**config.mk**
```make
export PLATFORM = ihp-sg13g2
export DESIGN_NAME = fir_ntap_serial
export DESIGN_NICKNAME = d
export VERILOG_FILES = /design/src/rtl/fir_ntap_serial.sv
export SDC_FILE = /design/constraint.sdc
export NUM_CORES = 2
export LEC_CHECK = 0
export BUFFER_PORTS_ARGS = -buffer_cell sg13g2_buf_2
export CAP_MARGIN = 20
export CORE_MARGIN = 30
export CORE_UTILIZATION = 45
export CTS_CLUSTER_SIZE = 7
export DETAILED_ROUTE_END_ITERATION = 6
export GPL_TIMING_DRIVEN = 1
export HOLD_SLACK_MARGIN = 0.06
export SLEW_MARGIN = 20
export SYNTH_ARGS = -nofsm -noshare
export SYNTH_HDL_FRONTEND = slang
export SYNTH_SLANG_ARGS = --single-unit
```
**constraint.sdc**
```tcl
create_clock -name clk -period 15.51 [get_ports clk]
set_input_delay 2.3265 -clock clk [delete_from_list [all_inputs] [get_ports clk]]
set_output_delay 2.3265 -clock clk [all_outputs]
set_load 0.01 [all_outputs]
```
**src/rtl/fir_ntap_serial.sv**
```systemverilog
// Serial N-tap FIR filter: one multiplier and one accumulator walk the taps once per
// accepted sample; the result is held on y behind a valid/ready handshake.
module fir_ntap_serial #(
    parameter int unsigned DATA_W = 16,
    parameter int unsigned COEF_W = 16,
    parameter int unsigned TAPS   = 16
) (
    input  logic                                        clk,
    input  logic                                        reset,
    input  logic                                        in_valid,
    output logic                                        in_ready,
    input  logic [DATA_W-1:0]                           x,
    input  logic                                        coef_we,
    input  logic [$clog2(TAPS)-1:0]                     coef_addr,
    input  logic [COEF_W-1:0]                           coef_data,
    output logic                                        out_valid,
    input  logic                                        out_ready,
    output logic [DATA_W+COEF_W+$clog2(TAPS)-1:0]       y
);

    localparam int unsigned AW      = $clog2(TAPS);
    localparam int unsigned ACC_W   = DATA_W + COEF_W + AW;
    localparam int unsigned PROD_W  = DATA_W + COEF_W;
    localparam int unsigned TAPS_M1 = TAPS - 1;
    localparam logic [AW:0]   TAPS_W   = TAPS[AW:0];
    localparam logic [AW-1:0] LAST_IDX = TAPS_M1[AW-1:0];

    typedef enum logic [1:0] {StIdle, StMac, StOut} state_e;

    state_e              r_state;
    state_e              w_state_next;
    logic [DATA_W-1:0]   r_d [TAPS];
    logic [COEF_W-1:0]   r_h [TAPS];
    logic [AW-1:0]       r_idx;
    logic [ACC_W-1:0]    r_acc;
    logic [ACC_W-1:0]    r_y;

    logic                w_idle;
    logic                w_accept;
    logic                w_coef_wr;
    logic                w_last;
    logic [PROD_W-1:0]   w_h_ext;
    logic [PROD_W-1:0]   w_d_ext;
    logic [PROD_W-1:0]   w_prod;
    logic [ACC_W-1:0]    w_prod_ext;
    logic [ACC_W-1:0]    w_sum;

    assign w_idle    = (r_state == StIdle);
    assign w_accept  = in_valid && w_idle;
    // Out-of-range addresses are only possible when TAPS is not a power of two.
    assign w_coef_wr = coef_we && w_idle && ({1'b0, coef_addr} < TAPS_W);
    assign w_last    = (r_idx == LAST_IDX);

    // Both operands sign-extended to the product width so the low bits are exact.
    assign w_h_ext    = {{DATA_W{r_h[r_idx][COEF_W-1]}}, r_h[r_idx]};
    assign w_d_ext    = {{COEF_W{r_d[r_idx][DATA_W-1]}}, r_d[r_idx]};
    assign w_prod     = w_h_ext * w_d_ext;
    assign w_prod_ext = {{AW{w_prod[PROD_W-1]}}, w_prod};
    assign w_sum      = r_acc + w_prod_ext;

    assign y = r_y;

    always_ff @(posedge clk or negedge reset) begin
        if (!reset) begin
            r_state <= StIdle;
        end else begin
            r_state <= w_state_next;
        end
    end

    always_comb begin
        w_state_next = r_state;
        in_ready     = 1'b0;
        out_valid    = 1'b0;
        unique case (r_state)
            StIdle: begin
                in_ready = 1'b1;
                if (in_valid) begin
                    w_state_next = StMac;
                end
            end
            StMac: begin
                if (w_last) begin
                    w_state_next = StOut;
                end
            end
            StOut: begin
                out_valid = 1'b1;
                if (out_ready) begin
                    w_state_next = StIdle;
                end
            end
            default: w_state_next = StIdle;
        endcase
    end

    always_ff @(posedge clk or negedge reset) begin
        if (!reset) begin
            for (int unsigned i = 0; i < TAPS; i++) begin
                r_d[i] <= '0;
                r_h[i] <= {{(COEF_W-1){1'b0}}, 1'b1};
            end
            r_idx <= '0;
            r_acc <= '0;
            r_y   <= '0;
        end else begin
            if (w_coef_wr) begin
                r_h[coef_addr] <= coef_data;
            end
            if (w_accept) begin
                r_d[0] <= x;
                for (int unsigned i = 1; i < TAPS; i++) begin
                    r_d[i] <= r_d[i-1];
                end
                r_acc <= '0;
                r_idx <= '0;
            end else if (r_state == StMac) begin
                r_acc <= w_sum;
                r_idx <= r_idx + 1'b1;
                if (w_last) begin
                    r_y <= w_sum;
                end
            end
        end
    end

endmodule

```
After elaboration in Yosys (flattened, before gate mapping)
Cells that the tools add are included.
{"block": "word_totals", "wordCells": 77, "latch_bits": 0, "mem_bits_ro": 0, "n_memories": 0, "ram_bits": 0, "input_bits": 41, "regBits": 590, "output_inout_bits": 38}
{"block": "op_classes", "n_addsub": 2, "bitwise_logic": 3, "muxes": 19, "n_reduce_logical": 7, "multipliers": 1, "magnitude_cmp": 3, "n_eq_ne": 6, "shift": 0, "n_div": 0}
{"operator": "$bwmux 256", "n": 1}
{"operator": "$bmux 16 s4", "n": 2}
{"operator": "$mux 16", "n": 5}
{"operator": "$mux 36", "n": 2}
{"operator": "$demux 16 s4", "n": 1}
{"operator": "$add 36x36->36", "n": 1}
{"operator": "$mul 16x16->32", "n": 1}
{"operator": "$ge 5x5->1 const B", "n": 2}
{"operator": "$not 4->5", "n": 2}
{"operator": "$mux 4", "n": 2}
{"operator": "$mux 2", "n": 3}
{"operator": "$ne 2x2->1 const B", "n": 3}
{"operator": "$pmux 2 s3", "n": 1}
{"operator": "$reduce_and 3->1", "n": 2}
{"operator": "$lt 5x1->1 const B", "n": 1}
{"operator": "$add 4x1->4 const B", "n": 1}
{"operator": "$eq 4x4->1 const B", "n": 1}
{"operator": "$logic_and 1x1->1", "n": 3}
{"operator": "$eq 2x1->1 const B", "n": 1}
{"operator": "$eq 2x2->1 const B", "n": 1}
{"operator": "$logic_not 2->1", "n": 1}
{"operator": "$mux 1", "n": 2}
{"operator": "$reduce_bool 2->1", "n": 1}
{"operator": "$not 1->1", "n": 1}

Logic depth before layout (Yosys ltp)
{"block": "logic_depth", "ltp_word": 8, "ltp_mapped": 51, "ltp_nobuf": 37}

Least setup slack after synthesis
Ideal clock, no wire load.
{"block": "synth_path", "path_type": "register -> register", "startpoint": "register r_idx[0]", "endpoint": "register r_acc[35]", "t_arrival_ns": 5.895, "path_stages_with_launch": 45, "path_slack_ns": 9.496, "path_buffers": 7, "period_less_slack_ns": 6.014, "setup_time_ns": 0.119, "path_cell_list": "dfrbpq_1 buf_16 buf_16 mux4_1 a22oi_1 buf_4 a22oi_1 buf_4 xnor2_1 xnor2_1 mux2_1 nor4_2 xnor2_1 xnor2_1 nor2_1 a221oi_1 and4_1 buf_8 [... 9 more ...] buf_8 and4_1 a221oi_1 a21o_2 a22oi_1 o21ai_1 a22oi_1 o21ai_1 a221oi_1 o21ai_1 a21oi_2 o21ai_1 a221oi_1 o21ai_1 a22oi_1 mux2_1 a21o_1 a21o_1"}
{"block": "synth_via", "elab_chain_cells": 8}
{"item": "from (decl)", "line": "34", "text": "logic [AW-1:0] r_idx;"}
{"item": "from (signal assigned)", "line": "119", "text": "r_idx <= r_idx + 1'b1;"}
{"item": "$not 4->5 (implied by the code) *", "line": "55, 56"}
{"item": "$bmux 16 s4 (on tied branches)", "line": "55, 56"}
{"item": "$mux 16 (on tied branches) (2 in series)", "line": "55, 56"}
{"item": "$mul 16x16->32 *", "line": "57", "text": "assign w_prod = w_h_ext * w_d_ext;"}
{"item": "$add 36x36->36 *", "line": "59", "text": "assign w_sum = r_acc + w_prod_ext;"}
{"item": "$mux 36 *", "line": "117", "text": "end else if (r_state == StMac) begin"}
{"item": "$mux 36 *", "line": "110", "text": "if (w_accept) begin"}
{"item": "to (signal assigned)", "line": "118", "text": "r_acc <= w_sum;"}
{"item": "to (decl)", "line": "35", "text": "logic [ACC_W-1:0] r_acc;"}
Every way passes the cells marked *; elsewhere a longest branch is shown, timed or not. The select of a mux whose other input is x is not followed.
A chain may end at the register's enable or synchronous reset.

Final worst setup path
{"block": "layout_path", "startpoint": "register r_idx[0]", "endpoint": "register r_acc[33]"}
Same word-level chain as after synthesis.

==> impl_metrics.yaml <==
drt:
  vias_per_cell: 6.98
  vias: 33100
  drt_pass1_iterations: 6
  drt_wl_total_um: 154000
  wl_metal3_um: 74400
  drt_iter0_drc: 1901
  drc_errors: 0
  postRouteAntennaNets: 0
  wl_per_cell_um: 32.4
  wl_metal2_um: 72400
  wl_metal4_um: 7130
die:
  initial_core_util_pct: 45.2
  tap_cells: 0
  core_area_um2: 173000
  die-area_um2: 228000
  die_w_um: 478
  die_h_um: 478
  rows: 110
  io_pins: 79
sta:
  finalSetupTns_ps: 0
  period_share_pct: 55.0
  layout_min_cycle_time_ps: 8530
  clock.fmax_mhz: 117
  slew_headroom_pct: 70.9
  finalMaxSlewViolations: 0
  rsz0062_at_grt: "no"
  setup_viol: 0
  fin_skew_ps: 50.5
  drv_fanout: 1
  hold_viol_final: 0
  tightest_slew_ps: 730
finish:
  antennaDiodeCount: 0
  syn_to_final_growth_pct: 4.68
  final_layout_size_suffix_gt1_share_pct: 4.67
  nNetsFinal: 4781
synthesis:
  synth_nets: 4704
  yosys.area.top_type_share_pct: 36.8
  seq_area_frac_synth_pct: 36.8
  synth_top_area_cell: "dfrbpq_1"
  synth_cell_types: 40
  ys_seq_elements: 590
  synthFlopType: "dfrbpq_1"
  ys_top_cells_by_count: "dfrbpq_1 (590), mux2_1 (544), nand2_1 (493)"
  synth.area.top_cells: "dfrbpq_1 (37%), mux2_1 (13%), xnor2_1 (8.3%), mux4_1 (7.1%), nand2_1 (4.6%)"
  yosysMostFrequentCell: "dfrbpq_1"
  synth_warnings: 1
  avgSynthCellArea_um2: 16.8
  syn_inst: 4663
  syn_area_um2: 78500
grt:
  grt_max_degree: 17
  grt_pass1_vias: 33600
  grt_overflow: 0
  grt_pass1_wl_um: 234000
  antenna_found_initial: 0
  grt.total_usage_pct: 8.50
run_status:
  status: "finished, violations left"
  violations: "fanout limit"
critical_path:
  cp.required_ps: 15710
  worst-path-max-fanout: 8
  path_delay_family: "compound AO/OA/AOI/OAI gates"
  crit_slowest_cell: "nor4_2"
  start_kind: "register"
  critical_path_class: "register to register"
  path_common_cell: "o21ai_1"
  worst_ep_arrival_time_ps: 8730
  worst_path_largest_cell_delay_ps: 470
  path_buf_inv: 5
  cp-end-kind: "register"
placed_design:
  gp_congestion: 0.506
  hpwl_um: 122000
  port_buffers: 78
cts:
  cts.sinks: 590
  clock_path_buffers: 3
  cts_made_buffers: 102
  postCtsSetupRepairBufs: 0
  cts.hold.buffers_added: 0
  cts_resized: 0
  cts-root-buf: "buf_16"
  cts_tree: "built"
  clock_latency_ps: 370
  htreeDepth: 4
  clk_pin_slew_ps: 20
flow_run:
  drv_cap: 0
worst_hold_path:
  hold_path_class: "register to register"
-- metrics by stage --
stage	setup slack (ps)	instances	utilization [%]	area [µm²]	hold slack, ps
floorplan	9500	4663	-	78500	262
global placement	7360	4636	44.4	77000	271
detailed placement	7070	4636	44.4	77000	275
CTS	7090	4751	47.4	82100	240
global route	6070	4751	47.4	82100	208
finish	6980	4751	47.4	82100	277
-- routing by layer --
| layer | vias to the layer above | global-route usage (%) | part of all wire, % |
|---|---|---|---|
| Metal1 | 16800 | - | - |
| Metal2 | 15500 | 18.9 | 47 |
| Metal3 | 812 | 15.1 | 48 |
| Metal4 | 12 | 0.387 | 4.6 |
| Metal5 | - | 0 | 0.071 |
-- cell families (layout without fill, tap and decap cells) --
| family | Yosys count | in the layout | share of synthesized area, % |
|---|---|---|---|
| simple gates | 1358 | 1358 | 14.5 |
| compound gates | 813 | 813 | 10.5 |
| mux | 690 | 690 | 19.7 |
| xor+xnor | 612 | 612 | 11.3 |
| buf+inv | 600 | 688 | 7.16 |
| flops | 590 | 590 | 36.8 |
-- flip-flops by register name, indices dropped and copies added, names as in the netlist --
signal and count:
y 36, r_idx 4, r_d 256, r_state 2, r_acc 36, r_h 256
-- worst reg2reg max path, delay by kind of cell (launching register included) --
family / cells / stage delay, ps
AO/OA/AOI/OAI: 21 / 3550
XOR/XNOR: 4 / 770
buffers and inverters: 5 / 1730
flip-flops: 1 / 250
multiplexers: 3 / 610
AND/OR/NAND/NOR: 8 / 1460
-- area by class of cell --
class	count	area (µm²)
Clock buffer	114	5150
Clock inverter	1	7.26
Fill cell	9787	91300
Inverter	102	566
Multi-Input combinational cell	3473	43900
Sequential cell	590	28900
Timing Repair Buffer	471	3560
-- final timing paths --
| path | from | to | slack [ps] | depth (start not counted) |
|---|---|---|---|---|
| max | r_idx[0] | r_acc[33] | 6980 | 41 |
| min | y[25] | y[25] | 280 | 2 |
| max reg2reg | r_idx[0] | r_acc[33] | 6980 | 41 |
| min reg2reg | y[25] | y[25] | 280 | 2 |
| max in group asynchronous | reset | y[32] | 10970 | 10 |
| min in group asynchronous | reset | r_d[241] | 2220 | 1 |
-- layout by cell type (no fill, tap or decap), drive strengths merged --
cell	synthesis	layout
nand3b	13	13
o21ai	325	325
nor3	47	47
inv	102	103
nand4	34	34
a21oi	204	204
nand3	87	87
nand2b	87	87
nor2b	66	66
xor2	164	164
nand2	495	495
and2	96	96
or2	34	34
dfrbpq	590	590
a22oi	152	152
nor4	26	26
buf	498	585
xnor2	448	448
mux4	146	146
or3	24	24
and3	18	18
a221oi	44	44
and4	12	12
nor2	315	315
mux2	544	544
a21o	88	88
or4	4	4
Power is not shown: default switching activity piles up to over one toggle a cycle in this logic, so the estimate is an artifact.
